<file path="config.mk">
export PLATFORM = ihp-sg13g2
export DESIGN_NAME = tsm_monomial_pipe
export DESIGN_NICKNAME = d
export VERILOG_FILES = /design/src/rtl/tsm_monomial_pipe.sv
export SDC_FILE = /design/constraint.sdc
export NUM_CORES = 1
export LEC_CHECK = 0
export ABC_AREA = 1
export BUFFER_PORTS_ARGS = -buffer_cell sg13g2_buf_2
export CORE_MARGIN = 20
export CORE_UTILIZATION = 31
export CTS_BUF_LIST = sg13g2_buf_2
export CTS_CLUSTER_DIAMETER = 50
export DETAILED_ROUTE_END_ITERATION = 16
export PLACE_DENSITY = 0.58
export SYNTH_ARGS = -nofsm -noshare
export SYNTH_HDL_FRONTEND = slang
export SYNTH_SLANG_ARGS = --single-unit
</file>
<file path="constraint.sdc">
create_clock -name clk -period 2.8 [get_ports clk]
set_clock_uncertainty 0.2 [all_clocks]
set_input_delay 0.56 -clock clk [delete_from_list [all_inputs] [get_ports clk]]
set_output_delay 0.56 -clock clk [all_outputs]
set_load 0.005 [all_outputs]
</file>
<file path="src/rtl/tsm_monomial_pipe.sv">
// Two-stage time-sharing masking: turns a 2-share masking of an NVAR-bit vector into
// 2-share maskings of all 2^NVAR-1 non-constant monomials, with valid/ready flow control.
module tsm_monomial_pipe #(
    parameter int NVAR = 4
) (
    input  logic                       clk,
    input  logic                       rst_n,
    input  logic                       in_valid,
    output logic                       in_ready,
    input  logic [NVAR-1:0]            in_share1,
    input  logic [NVAR-1:0]            in_share2,
    input  logic [(1 << NVAR) - 2:0]   rnd,
    output logic                       rnd_req,
    output logic                       out_valid,
    input  logic                       out_ready,
    output logic [(1 << NVAR) - 2:0]   out_share1,
    output logic [(1 << NVAR) - 2:0]   out_share2
);

    localparam int M = (1 << NVAR) - 1;

    // Handshake: a stage moves when its successor is empty or draining this cycle.
    // in_ready depends on out_ready and registered state only, never on in_valid.
    logic            stage2_free;
    logic            accept;
    logic            advance;

    logic            s1_valid_q, s1_valid_d;
    logic [M-1:0]    a_q, a_d;
    logic [M-1:0]    b_q, b_d;
    logic [NVAR-1:0] s2_q, s2_d;

    logic            out_valid_q, out_valid_d;
    logic [M-1:0]    o1_q, o1_d;
    logic [M-1:0]    o2_q, o2_d;

    logic [M-1:0]    prod1;
    logic [M:0]      p2;
    logic [M-1:0]    mono1;
    logic [M-1:0]    mono2;

    assign stage2_free = !out_valid_q || out_ready;
    assign in_ready    = !s1_valid_q || stage2_free;
    assign accept      = in_valid && in_ready;
    assign advance     = s1_valid_q && stage2_free;
    assign rnd_req     = accept;

    assign out_valid   = out_valid_q;
    assign out_share1  = o1_q;
    assign out_share2  = o2_q;

    // Products of share 1 only; share 2 is kept apart until after the register.
    always_comb begin
        prod1 = '0;
        for (int m = 1; m <= M; m++) begin
            prod1[m-1] = 1'b1;
            for (int i = 0; i < NVAR; i++) begin
                if (((m >> i) & 1) != 0) begin
                    prod1[m-1] = prod1[m-1] & in_share1[i];
                end
            end
        end
    end

    // Products of the registered share 2 over every variable subset; the empty set gives 1.
    always_comb begin
        p2 = '0;
        for (int t = 0; t <= M; t++) begin
            p2[t] = 1'b1;
            for (int i = 0; i < NVAR; i++) begin
                if (((t >> i) & 1) != 0) begin
                    p2[t] = p2[t] & s2_q[i];
                end
            end
        end
    end

    // Each output share combines one register set (A or B) with share-2 cofactors.
    always_comb begin
        mono1 = '0;
        mono2 = '0;
        for (int m = 1; m <= M; m++) begin
            mono1[m-1] = p2[m];
            for (int t = 1; t <= M; t++) begin
                if ((t & m) == t) begin
                    mono1[m-1] = mono1[m-1] ^ (a_q[t-1] & p2[m ^ t]);
                    mono2[m-1] = mono2[m-1] ^ (b_q[t-1] & p2[m ^ t]);
                end
            end
        end
    end

    always_comb begin
        s1_valid_d = s1_valid_q;
        a_d        = a_q;
        b_d        = b_q;
        s2_d       = s2_q;
        if (accept) begin
            s1_valid_d = 1'b1;
            a_d        = prod1 ^ rnd;
            b_d        = rnd;
            s2_d       = in_share2;
        end else if (advance) begin
            s1_valid_d = 1'b0;
        end
    end

    always_comb begin
        out_valid_d = out_valid_q;
        o1_d        = o1_q;
        o2_d        = o2_q;
        if (advance) begin
            out_valid_d = 1'b1;
            o1_d        = mono1;
            o2_d        = mono2;
        end else if (out_ready) begin
            out_valid_d = 1'b0;
        end
    end

    always_ff @(posedge clk or negedge rst_n) begin
        if (!rst_n) begin
            s1_valid_q  <= 1'b0;
            a_q         <= '0;
            b_q         <= '0;
            s2_q        <= '0;
            out_valid_q <= 1'b0;
            o1_q        <= '0;
            o2_q        <= '0;
        end else begin
            s1_valid_q  <= s1_valid_d;
            a_q         <= a_d;
            b_q         <= b_d;
            s2_q        <= s2_d;
            out_valid_q <= out_valid_d;
            o1_q        <= o1_d;
            o2_q        <= o2_d;
        end
    end

endmodule

</file>
Word-level counts from Yosys, hierarchy flattened
Cells that the tools add are included.

cells by class
  multiplexer cells = 4
  bitwise logic cells = 238
  reductions and logical operators = 8

operator list
  kind                number
  1-bit AND           122
  1-bit bitwise XOR   115
  15-bit bitwise XOR  1
  1-bit 2-to-1 mux    4
  2-bit nonzero test  2
  1-bit logical AND   2
  1-bit zero test     2
  1-bit logical OR    2

word-level totals
  register bits after elaboration = 66

Depth between registers and ports, before layout
Gate-level depths: netlist of the first run.

  depth after elaboration = 18
  depth in mapped cells = 15
  gate-level depth less buffers = 14

Worst setup path before layout of the first run
No wires, ideal clock.

  path type = input port to output port
  from = in out_ready
  to = out rnd_req
  data arrival time = 954 ps
  data required time = 2040 ps
  setup slack = 1086 ps
  stages = 5
  buffers on the path = 1
  cells stage by stage = inv_1 -> nand3_1 -> nand2_1 -> inv_1 -> buf_1

between the ends
  word-level cells in the longest chain between the ends = 3

ends and longest elaborated chain
  item                line  source
  start, declared     15    input logic out_ready,
  1-bit logical OR    42    assign stage2_free = !out_valid_q || out_ready;
  1-bit logical OR    43    assign in_ready = !s1_valid_q || stage2_free;
  named net in_ready  9     output logic in_ready,
  1-bit logical AND   44    assign accept = in_valid && in_ready;
  end, declared       13    output logic rnd_req,

The timed path passes the listed nets, and every way through them passes these cells.

Worst setup path after layout of the first run
  from = in out_ready
  to = out rnd_req

between the ends
  word-level cells in the longest chain between the ends = 3

ends and longest elaborated chain
  item               line
  1-bit logical OR   42
  1-bit logical OR   43
  1-bit logical AND  44

Every way passes these cells.

==> flow_metrics.py, run 1 <==
metrics = {
    "sta": {
        "timing.fmax_mhz": 529.9,
        "setup_ws_ns": 0.9127,
        "hold_slack_ns": 0.09948,
        "finalSetupViolCount": 0,
        "drv_fanout": 1,
        "final.min_clock_period_ns": 1.887,
        "finalHoldViolations": 0,
        "fin_crit_sh_pct": 67.40,
        "tightestPinTransition_ns": 0.2395,
        "setup-tns-final_ns": 0,
        "rsz0062_at_grt": "no",
        "max_slew_margin_pct": 90.45,
        "slew_violations": 0,
    },
    "clock_tree": {
        "clkLatencyLatePin_ns": 0.33,
        "cts_tree": "built",
        "cts_buffers": 17,
        "cts_resized": 0,
        "path_clk_slew_ns": 0.06,
        "postCtsSetupRepairBufs": 0,
        "clk_path_buf_depth": 2,
        "cts-hold-fix-buffers": 0,
        "cts-root-buf": "buf_2",
        "ctsHtreeMaxLevel": 4,
        "cts_sinks": 66,
    },
    "final_layout": {
        "drive_gt1_share_pct": 18.13,
        "design_area_um2": 7700,
        "area_growth_pct": 10.15,
        "post-route-util_pct": 34.88,
        "layout.cells.non_filler": 535,
        "diodes": 0,
        "fillCellCount": 1439,
        "final_common_cell": "nand2_1",
        "mostFrequentLayoutCells": "nand2_1 (100), buf_2 (78), dfrbpq_1 (66)",
        "layout.nets": 550,
    },
    "detailed_routing": {
        "vias": 3023,
        "wl_per_cell_um": 26.16,
        "drt-initial-drc-count": 86,
        "drt-total-wl_mm": 13.99,
        "vias_per_cell": 5.650,
        "drc": 0,
        "dr.pass1.iters": 4,
        "ant_nets": 0,
    },
    "worst_setup_path": {
        "critPathLaunchType": "input port",
        "path_class": "in -> out",
        "crit_arrival_ns": 1.13,
        "cp.required_ns": 2.04,
        "max_stage_delay_ns": 0.14,
        "path_max_fanout": 5,
        "crit_chain": "buf_2, inv_1, nand3_1, nand2_1, inv_1, buf_2",
        "end_kind": "output pin",
        "crit_slowest_cell": "nand2_1",
    },
    "logic_synthesis": {
        "synth_comb_area_leader": "simple AND/OR/NAND/NOR gates",
        "yosys-top-cells-area": "dfrbpq_1 (46%), xnor2_1 (11%), nand2_1 (10%), xor2_1 (5.0%), mux2_1 (4.7%)",
        "synth_area_per_cell_um2": 16.22,
        "synth_nets": 458,
        "synthMuxAreaShare_pct": 4.957,
        "ys_ff_latch": 66,
        "synth.top_cell.area_share_pct": 46.25,
        "synth_cells": 431,
        "yosys_warnings": 1,
        "yosys.cell_types.count": 23,
        "yosysSeqAreaShare_pct": 46.25,
        "synth_top_area_cell": "dfrbpq_1",
        "synth-simple-area-share_pct": 21.31,
        "synth-xor-area-share_pct": 15.78,
        "synth_compound_area_share_pct": 5.840,
        "syn_area_um2": 6991,
    },
    "place": {
        "pre_cts_ws_ns": 0.8167,
        "place.port_buffers": 59,
        "dp_cells": 504,
        "place_area_um2": 7470,
        "gp_congestion": 0.5006,
        "hpwl_mm": 11.50,
    },
    "floorplanning": {
        "die_h_um": 190.2,
        "tapCellCount": 0,
        "coreArea_um2": 22080,
        "die_area_um2": 36160,
        "row_count": 39,
        "io_pins": 60,
        "fp.dieW_um": 190.2,
        "initial_core_util_pct": 31.67,
    },
    "global_routing": {
        "grt_pass1_wl_mm": 21.59,
        "antenna_found_initial": 0,
        "grt_pass1_vias": 3299,
        "gr-total-overflow": 0,
        "grtUsageTotal_pct": 5.384,
        "grt_start_max_net_pins": 17,
    },
    "power_and_ir_drop": {
        "p_seq_share_pct": 58.0,
        "combPwrFrac_pct": 30.1,
        "power_density_nw_per_um2": 392.5,
        "clkPwrFrac_pct": 11.9,
        "power_mw": 3.023,
        "power_switching_mw": 0.8178,
        "p_leak_nw": 932.8,
        "p_int_mw": 2.204,
        "p_sw_share_pct": 27.06,
        "peakVddDrop_mv": 2.544,
    },
    "outcome": {
        "failed_checks": "max-fanout violations",
        "status": "finished, violations left",
    },
    "job": {
        "drv_cap": 0,
    },
    "hold_path": {
        "hold_class": "reg -> reg",
    },
}
registers in the layout, summed over array words and instances, names as in the netlist:
signal      cells
a_q            15
b_q            15
out_share1     15
out_share2     15
s2_q            4
out_valid       1
s1_valid_q      1
logic make-up (layout without fill, tap and decap cells):
kind of cell / count (synthesis) / after routing
AOI/OAI and AO/OA: 45 / 45
xor gates and xnor gates: 76 / 76
buffers and inverters: 38 / 142
DFF: 66 / 66
muxes: 19 / 19
and+or+nand+nor: 187 / 187
worst max-delay path: cells and delay by family:
family | cells | cell delay [ns]
buffers and inverters | 4 | 0.32
and+or+nand+nor | 2 | 0.26
cells in the mapped netlist:
cell type,n
dfrbpq_1,66
xnor2_1,52
nor2b_1,2
inv_1,17
nor2_2,4
buf_16,2
nand3b_1,1
nand2_2,9
nor2_1,41
buf_2,3
mux2_2,1
nand2b_2,4
nand2_1,100
buf_8,4
nand2b_1,7
a21oi_1,32
buf_1,9
mux2_1,18
o21ai_1,13
inv_4,1
nand3_1,19
xor2_1,24
buf_4,2
worst paths after layout:
kind	from	depth (start not counted)	to	slack, ns
setup / recovery	out_ready	6	rnd_req	0.91
hold / removal	out_share1[14]$_DFFE_PN0P_	2	out_share1[14]$_DFFE_PN0P_	0.1
setup reg to reg	s2_q[1]$_DFFE_PN0P_	9	out_share1[14]$_DFFE_PN0P_	1.14
hold reg to reg	out_share1[14]$_DFFE_PN0P_	2	out_share1[14]$_DFFE_PN0P_	0.1
max in group asynchronous	rst_n	3	out_share2[0]$_DFFE_PN0P_	1.58
min in group asynchronous	rst_n	1	b_q[12]$_DFFE_PN0P_	0.27
cell type report:
type                            count  area, um2  area share, %
Clock buffer                       17      154.2          2.003
Clock inverter                     14      76.20         0.9896
Inverter                           18      103.4          1.343
Multi-Input combinational cell    327       3348          43.47
Sequential cell                    66       3233          41.99
Timing Repair Buffer               93      785.6          10.20
power by group through the flow:
stage,registers (mW),logic [mW],clock network [mW]
after floorplan,1.74,0.628,0
after global placement,1.78,0.910,0
after global routing,1.78,1.02,0.409
final,1.75,0.908,0.360
after detailed placement,1.78,0.924,0
after CTS,1.76,0.928,0.371
routing by layer:
metal	routed length, um	vias up	track usage [%]
Metal1	-	1610	-
Metal2	6836	1389	12.12
Metal3	6978	24	9.598
Metal4	179	0	0.07444
Metal5	0	-	0
No activity file was read; power rests on OpenSTA's default activity.
==> inputs of run 2 (changes only) <==
--- a/config.mk
+++ b/config.mk
@@ -12,7 +12,7 @@
 export CTS_BUF_LIST = sg13g2_buf_2
 export CTS_CLUSTER_DIAMETER = 50
 export DETAILED_ROUTE_END_ITERATION = 16
-export PLACE_DENSITY = 0.58
+export PLACE_DENSITY = 0.59
 export SYNTH_ARGS = -nofsm -noshare
 export SYNTH_HDL_FRONTEND = slang
 export SYNTH_SLANG_ARGS = --single-unit
==> constraint.sdc (replaced) <==
create_clock -name clk -period 1.6 [get_ports clk]
set_clock_uncertainty 0.2 [all_clocks]
set_input_delay 0.32 -clock clk [delete_from_list [all_inputs] [get_ports clk]]
set_output_delay 0.32 -clock clk [all_outputs]
set_load 0.005 [all_outputs]
==> run 2 against run 1 <==
  * The flow still finishes with violations (max-fanout violations)
  * Register-to-register slack worse by 1.0 ns
  * Via count is 3.6% higher
  * Sequential share of layout area fell by 2.8 points
  * Global-route usage rose by 0.23 points
  * Die area is the same
  * Sequential power is 75% higher
  * Clock power rose by 77%
  * Worst hold slack worse by 0.040 ns
  * Wire length rose by 4.2%
  * Core utilization increased by 2.5 points
  * Clock-buffer cell count stayed put
  * Largest cell class unchanged
  * Highest routed layer is now Metal5
==> flow_metrics.py, run 2 (synthesis results as in run 1) <==
metrics = {
    "worst_setup_path": {
        "cp_num_buf_inv": 4,
        "cp.required_ns": 1.08,
        "crit_slowest_cell": "dlygate4sd3_1",
        "crit_chain": "dlygate4sd3_1, buf_2, nand2_2, inv_2, buf_2",
        "end_kind": "output pin",
        "path_delay_family": "buffers and inverters",
        "r2r_slack_ns": 0.14,
        "timing.rr.start": "s2_q[0]$_DFFE_PN0P_",
        "path_max_fanout": 6,
        "max_stage_delay_ns": 0.34,
        "critPathLaunch": "in_valid",
        "critPathLaunchType": "input port",
        "path_class": "in -> out",
        "crit_arrival_ns": 1.02,
        "crit_top_cell": "buf_2",
    },
    "place": {
        "gp_congestion": 0.4977,
        "place.port_buffers": 59,
        "hpwl_mm": 12.00,
    },
    "global_routing": {
        "antenna_found_initial": 0,
        "grtUsageTotal_pct": 5.617,
        "grt_pass1_wl_mm": 22.44,
        "grt_start_max_net_pins": 17,
        "gr-total-overflow": 0,
        "grt_pass1_vias": 3325,
    },
    "clock_tree": {
        "path_clk_slew_ns": 0.06,
        "cts_sinks": 66,
        "clk_path_buf_depth": 2,
        "cts_tree": "built",
        "cts-root-buf": "buf_2",
        "clkLatencyLatePin_ns": 0.33,
        "cts_buffers": 17,
        "postCtsSetupRepairBufs": 0,
        "ctsHtreeMaxLevel": 4,
    },
    "floorplanning": {
        "die_area_um2": 36160,
        "io_pins": 60,
        "tapCellCount": 0,
        "coreArea_um2": 22080,
        "die_h_um": 190.2,
        "fp.dieW_um": 190.2,
        "row_count": 39,
        "initial_core_util_pct": 31.67,
    },
    "sta": {
        "timing.fmax_mhz": 651.4,
        "tightestPinTransition_ns": 0.2195,
        "slew_violations": 0,
        "hold_slack_ns": 0.05903,
        "rsz0062_at_grt": "no",
        "fin_crit_sh_pct": 95.95,
        "final.min_clock_period_ns": 1.535,
        "setup-tns-final_ns": 0,
        "finalHoldViolations": 0,
        "finalSetupViolCount": 0,
        "max_slew_margin_pct": 91.25,
        "drv_fanout": 1,
    },
    "final_layout": {
        "layout.nets": 588,
        "final_common_cell": "nand2_1",
        "mostFrequentLayoutCells": "nand2_1 (99), buf_2 (85), dfrbpq_1 (65)",
        "area_growth_pct": 18.14,
        "drive_gt1_share_pct": 19.55,
        "diodes": 0,
    },
    "power_and_ir_drop": {
        "p_leak_nw": 901.5,
        "power_density_nw_per_um2": 651.1,
        "peakVddDrop_mv": 5.878,
    },
    "detailed_routing": {
        "dr_wl_metal3_mm": 7.127,
        "ant_nets": 0,
        "drc": 0,
        "dr_wl_metal4_um": 430,
        "drt-metal2-wl_mm": 7.005,
        "drt-initial-drc-count": 126,
        "wl_per_cell_um": 25.45,
        "drt-total-wl_mm": 14.58,
        "vias": 3132,
        "vias_per_cell": 5.466,
        "dr.pass1.iters": 4,
    },
    "outcome": {
        "failed_checks": "max-fanout violations",
        "status": "finished, violations left",
    },
    "hold_path": {
        "hold_class": "in -> async",
    },
    "job": {
        "drv_cap": 0,
    },
}
-- run 2: repair_timing --
action,4_1_cts,5_1_grt
pin swaps,0,0
resized for setup,1,2
hold buffers,19,3
hold endpoints to repair,20,2
gates cloned,0,0
endpoints found under the setup margin,1,2
-- run 2: through the flow --
step	worst slack (ns)	power (mW)	utilization (%)	cell area [um2]	instances
after floorplan	0.3180	4.138	-	6991	431
after global placement	0.1470	4.755	34.71	7662	520
after detailed placement	0.1420	4.781	34.71	7662	520
after CTS	0.05618	5.447	37.16	8205	570
after global routing	0.009486	5.745	37.41	8259	573
final	0.06479	5.377	37.41	8259	573
-- run 2: worst paths after layout --
path                            depth (start not counted)                    endpoint
worst max-delay path                                    5                     rnd_req
worst min-delay path                                    1          a_q[4]$_DFFE_PN0P_
worst max register to register                         11  out_share2[14]$_DFFE_PN0P_
worst min register to register                          2   out_share2[7]$_DFFE_PN0P_
max in group asynchronous                               3       out_valid$_DFFE_PN0P_
min in group clk                                        3          a_q[0]$_DFFE_PN0P_
-- run 2: layout make-up --
class | instances | area (um2)
fill | 1448 | 13820
timing repair buffer | 131 | 1337
sequential | 66 | 3235
clock inverter | 14 | 76.20
multi-input combinational | 327 | 3351
clock buffer | 17 | 154.2
inverter | 18 | 105.2
-- run 2: power breakdown --
group          switching [mW]  internal (mW)
registers               0.222           2.84
logic                   0.829          0.852
clock network           0.403          0.233
total                    1.45           3.92
-- run 2: per-layer routing --
metal / GRT usage [%] / part of all wire, % / vias to the layer above
Metal2: 12.84 / 48 / 1396
Metal4: 0.2730 / 2.9 / 2
Metal5: 0 / 0.13 / -
Metal1: - / - / 1687
Metal3: 9.713 / 49 / 47
==> inputs of run 3 (changes only) <==
--- a/config.mk
+++ b/config.mk
@@ -7,7 +7,7 @@
 export LEC_CHECK = 0
 export ABC_AREA = 1
 export BUFFER_PORTS_ARGS = -buffer_cell sg13g2_buf_2
-export CORE_MARGIN = 20
+export CORE_MARGIN = 24
 export CORE_UTILIZATION = 31
 export CTS_BUF_LIST = sg13g2_buf_2
 export CTS_CLUSTER_DIAMETER = 50
==> run 3 against run 2 <==
  * The run still ends with max-fanout violations unresolved
  * First-iteration DRC count is 14% higher
  * Via count shrank 1.0%
  * Wire length grew 1.6%
  * Register-to-register slack about the same
  * Highest routed layer is now Metal4
==> flow_metrics.py, run 3 (synthesis results as in run 1) <==
metrics = {
    "outcome": {
        "status": "finished, violations left",
        "failed_checks": "max-fanout violations",
    },
    "sta": {
        "tightestPinTransition_ns": 0.2201,
        "drv_fanout": 1,
        "final.min_clock_period_ns": 1.471,
        "setup-tns-final_ns": 0,
        "slew_violations": 0,
        "timing.fmax_mhz": 679.7,
        "max_slew_margin_pct": 91.22,
        "finalHoldViolations": 0,
        "finalSetupViolCount": 0,
        "rsz0062_at_grt": "no",
        "hold_slack_ns": 0.06582,
        "fin_crit_sh_pct": 91.95,
    },
    "detailed_routing": {
        "ant_nets": 0,
        "vias": 3100,
        "dr.pass1.iters": 4,
        "drc": 0,
        "vias_per_cell": 5.410,
        "drt-initial-drc-count": 144,
        "drt-total-wl_mm": 14.81,
        "wl_per_cell_um": 25.85,
    },
    "clock_tree": {
        "cts-root-buf": "buf_2",
        "ctsHtreeMaxLevel": 4,
        "clkLatencyLatePin_ns": 0.34,
        "clk_path_buf_depth": 2,
        "path_clk_slew_ns": 0.06,
        "cts_tree": "built",
        "cts_sinks": 66,
        "cts_buffers": 17,
    },
    "worst_setup_path": {
        "timing.rr.start": "s2_q[1]$_DFFE_PN0P_",
        "end_kind": "register",
        "path_class": "reg -> reg",
        "path_max_fanout": 8,
        "r2r-end": "out_share2[14]$_DFFE_PN0P_",
        "cp.required_ns": 1.61,
        "rr_worst_depth": 13,
        "r2r_slack_ns": 0.13,
        "critPathLaunchType": "register",
        "crit_arrival_ns": 1.48,
    },
    "floorplanning": {
        "coreArea_um2": 22080,
        "die_h_um": 198.2,
        "fp.dieW_um": 198.2,
        "tapCellCount": 0,
        "die_area_um2": 39270,
        "io_pins": 60,
        "row_count": 39,
        "initial_core_util_pct": 31.67,
    },
    "job": {
        "drv_cap": 0,
    },
    "hold_path": {
        "hold_class": "in -> reg",
        "hp-start": "in_share1[2]",
        "worstHoldEndpoint": "a_q[3]$_DFFE_PN0P_",
        "min_delay_path_depth": 3,
    },
    "global_routing": {
        "grt_pass1_wl_mm": 23.23,
        "grtUsageTotal_pct": 5.321,
        "antenna_found_initial": 0,
        "gr-total-overflow": 0,
        "grt_start_max_net_pins": 17,
        "grt_pass1_vias": 3438,
    },
    "final_layout": {
        "diodes": 0,
        "layout.nets": 588,
        "fillCellCount": 1456,
        "mostFrequentLayoutCells": "nand2_1 (99), buf_2 (86), dfrbpq_1 (64)",
        "drive_gt1_share_pct": 19.55,
        "multi_input_area_um2": 3351,
        "final_common_cell": "nand2_1",
        "ff_latch_area_um2": 3237,
        "area_growth_pct": 17.73,
    },
    "power_and_ir_drop": {
        "peakVddDrop_mv": 6.887,
        "power_density_nw_per_um2": 655.0,
        "p_leak_nw": 902.2,
    },
    "place": {
        "hpwl_mm": 12.18,
        "place.port_buffers": 59,
        "gp_congestion": 0.5094,
    },
}
run 3: cell count changes in the layout (fill, tap and decap cells not counted), sizes merged:
cell         before  now
dlygate4sd3      22   21
buf             126  127
run 3: layout make-up:
type | instances | share of cell area, %
clock inverter | 14 | 0.9259
clock buffer | 17 | 1.874
timing repair buffer | 131 | 15.87
inverter | 18 | 1.279
sequential | 66 | 39.33
multi-input combinational | 327 | 40.72
run 3: through the flow:
step	std cells	setup slack [ns]	area (um2)	total power, mW	util [%]
after global routing	573	0.009217	8230	5.743	37.28
after CTS	569	0.06029	8187	5.457	37.08
after global placement	518	0.1338	7626	4.752	34.54
after floorplan	431	0.3180	6991	4.138	-
after detailed placement	518	0.07733	7626	4.786	34.54
final	573	0.1287	8230	5.391	37.28
run 3: what timing repair did:
item                                    CTS  global route
endpoints found under the setup margin    1             3
hold buffers                             20             1
endpoints found under the hold margin    24             1
pin swaps                                 0             2
gates resized for setup                   1             3
setup buffers                             0             3
run 3: per-layer routing:
layer	routed length, um	part of all wire [%]	vias to the layer above	GRT usage [%]
Metal4	162	1.1	0	0.06800
Metal5	0	0	-	0
Metal1	-	-	1685	-
Metal2	7100	48	1393	11.56
Metal3	7549	51	22	9.803
run 3: worst max-delay path by stage:
stage,cells after the start,start,to
finish,13,s2_q[1]$_DFFE_PN0P_,out_share2[14]$_DFFE_PN0P_
global route,13,s2_q[1]$_DFFE_PN0P_,out_share2[14]$_DFFE_PN0P_
CTS,4,out_valid$_DFFE_PN0P_,rnd_req
detailed placement,8,out_ready,a_q[4]$_DFFE_PN0P_
global placement,8,out_ready,a_q[4]$_DFFE_PN0P_
floorplan,11,s2_q[0]$_DFFE_PN0P_,out_share1[14]$_DFFE_PN0P_
run 3: report_power, final:
group	total, mW	internal (mW)	switching (mW)
sequential	3.07	2.84	0.230
clock	0.648	0.233	0.414
combinational	1.67	0.849	0.825
run 3: critical path, stage by stage, from the launching register on:
cell,delay (ns)
dfrbpq_1,0.25
buf_2,0.16
nand2_1,0.08
inv_1,0.09
nand3_1,0.09
nand2_1,0.06
nand2_1,0.06
nand2b_1,0.05
nand2_1,0.07
nand2b_2,0.04
nand2_1,0.05
nand2b_1,0.04
nand3_1,0.07
nand2_1,0.04
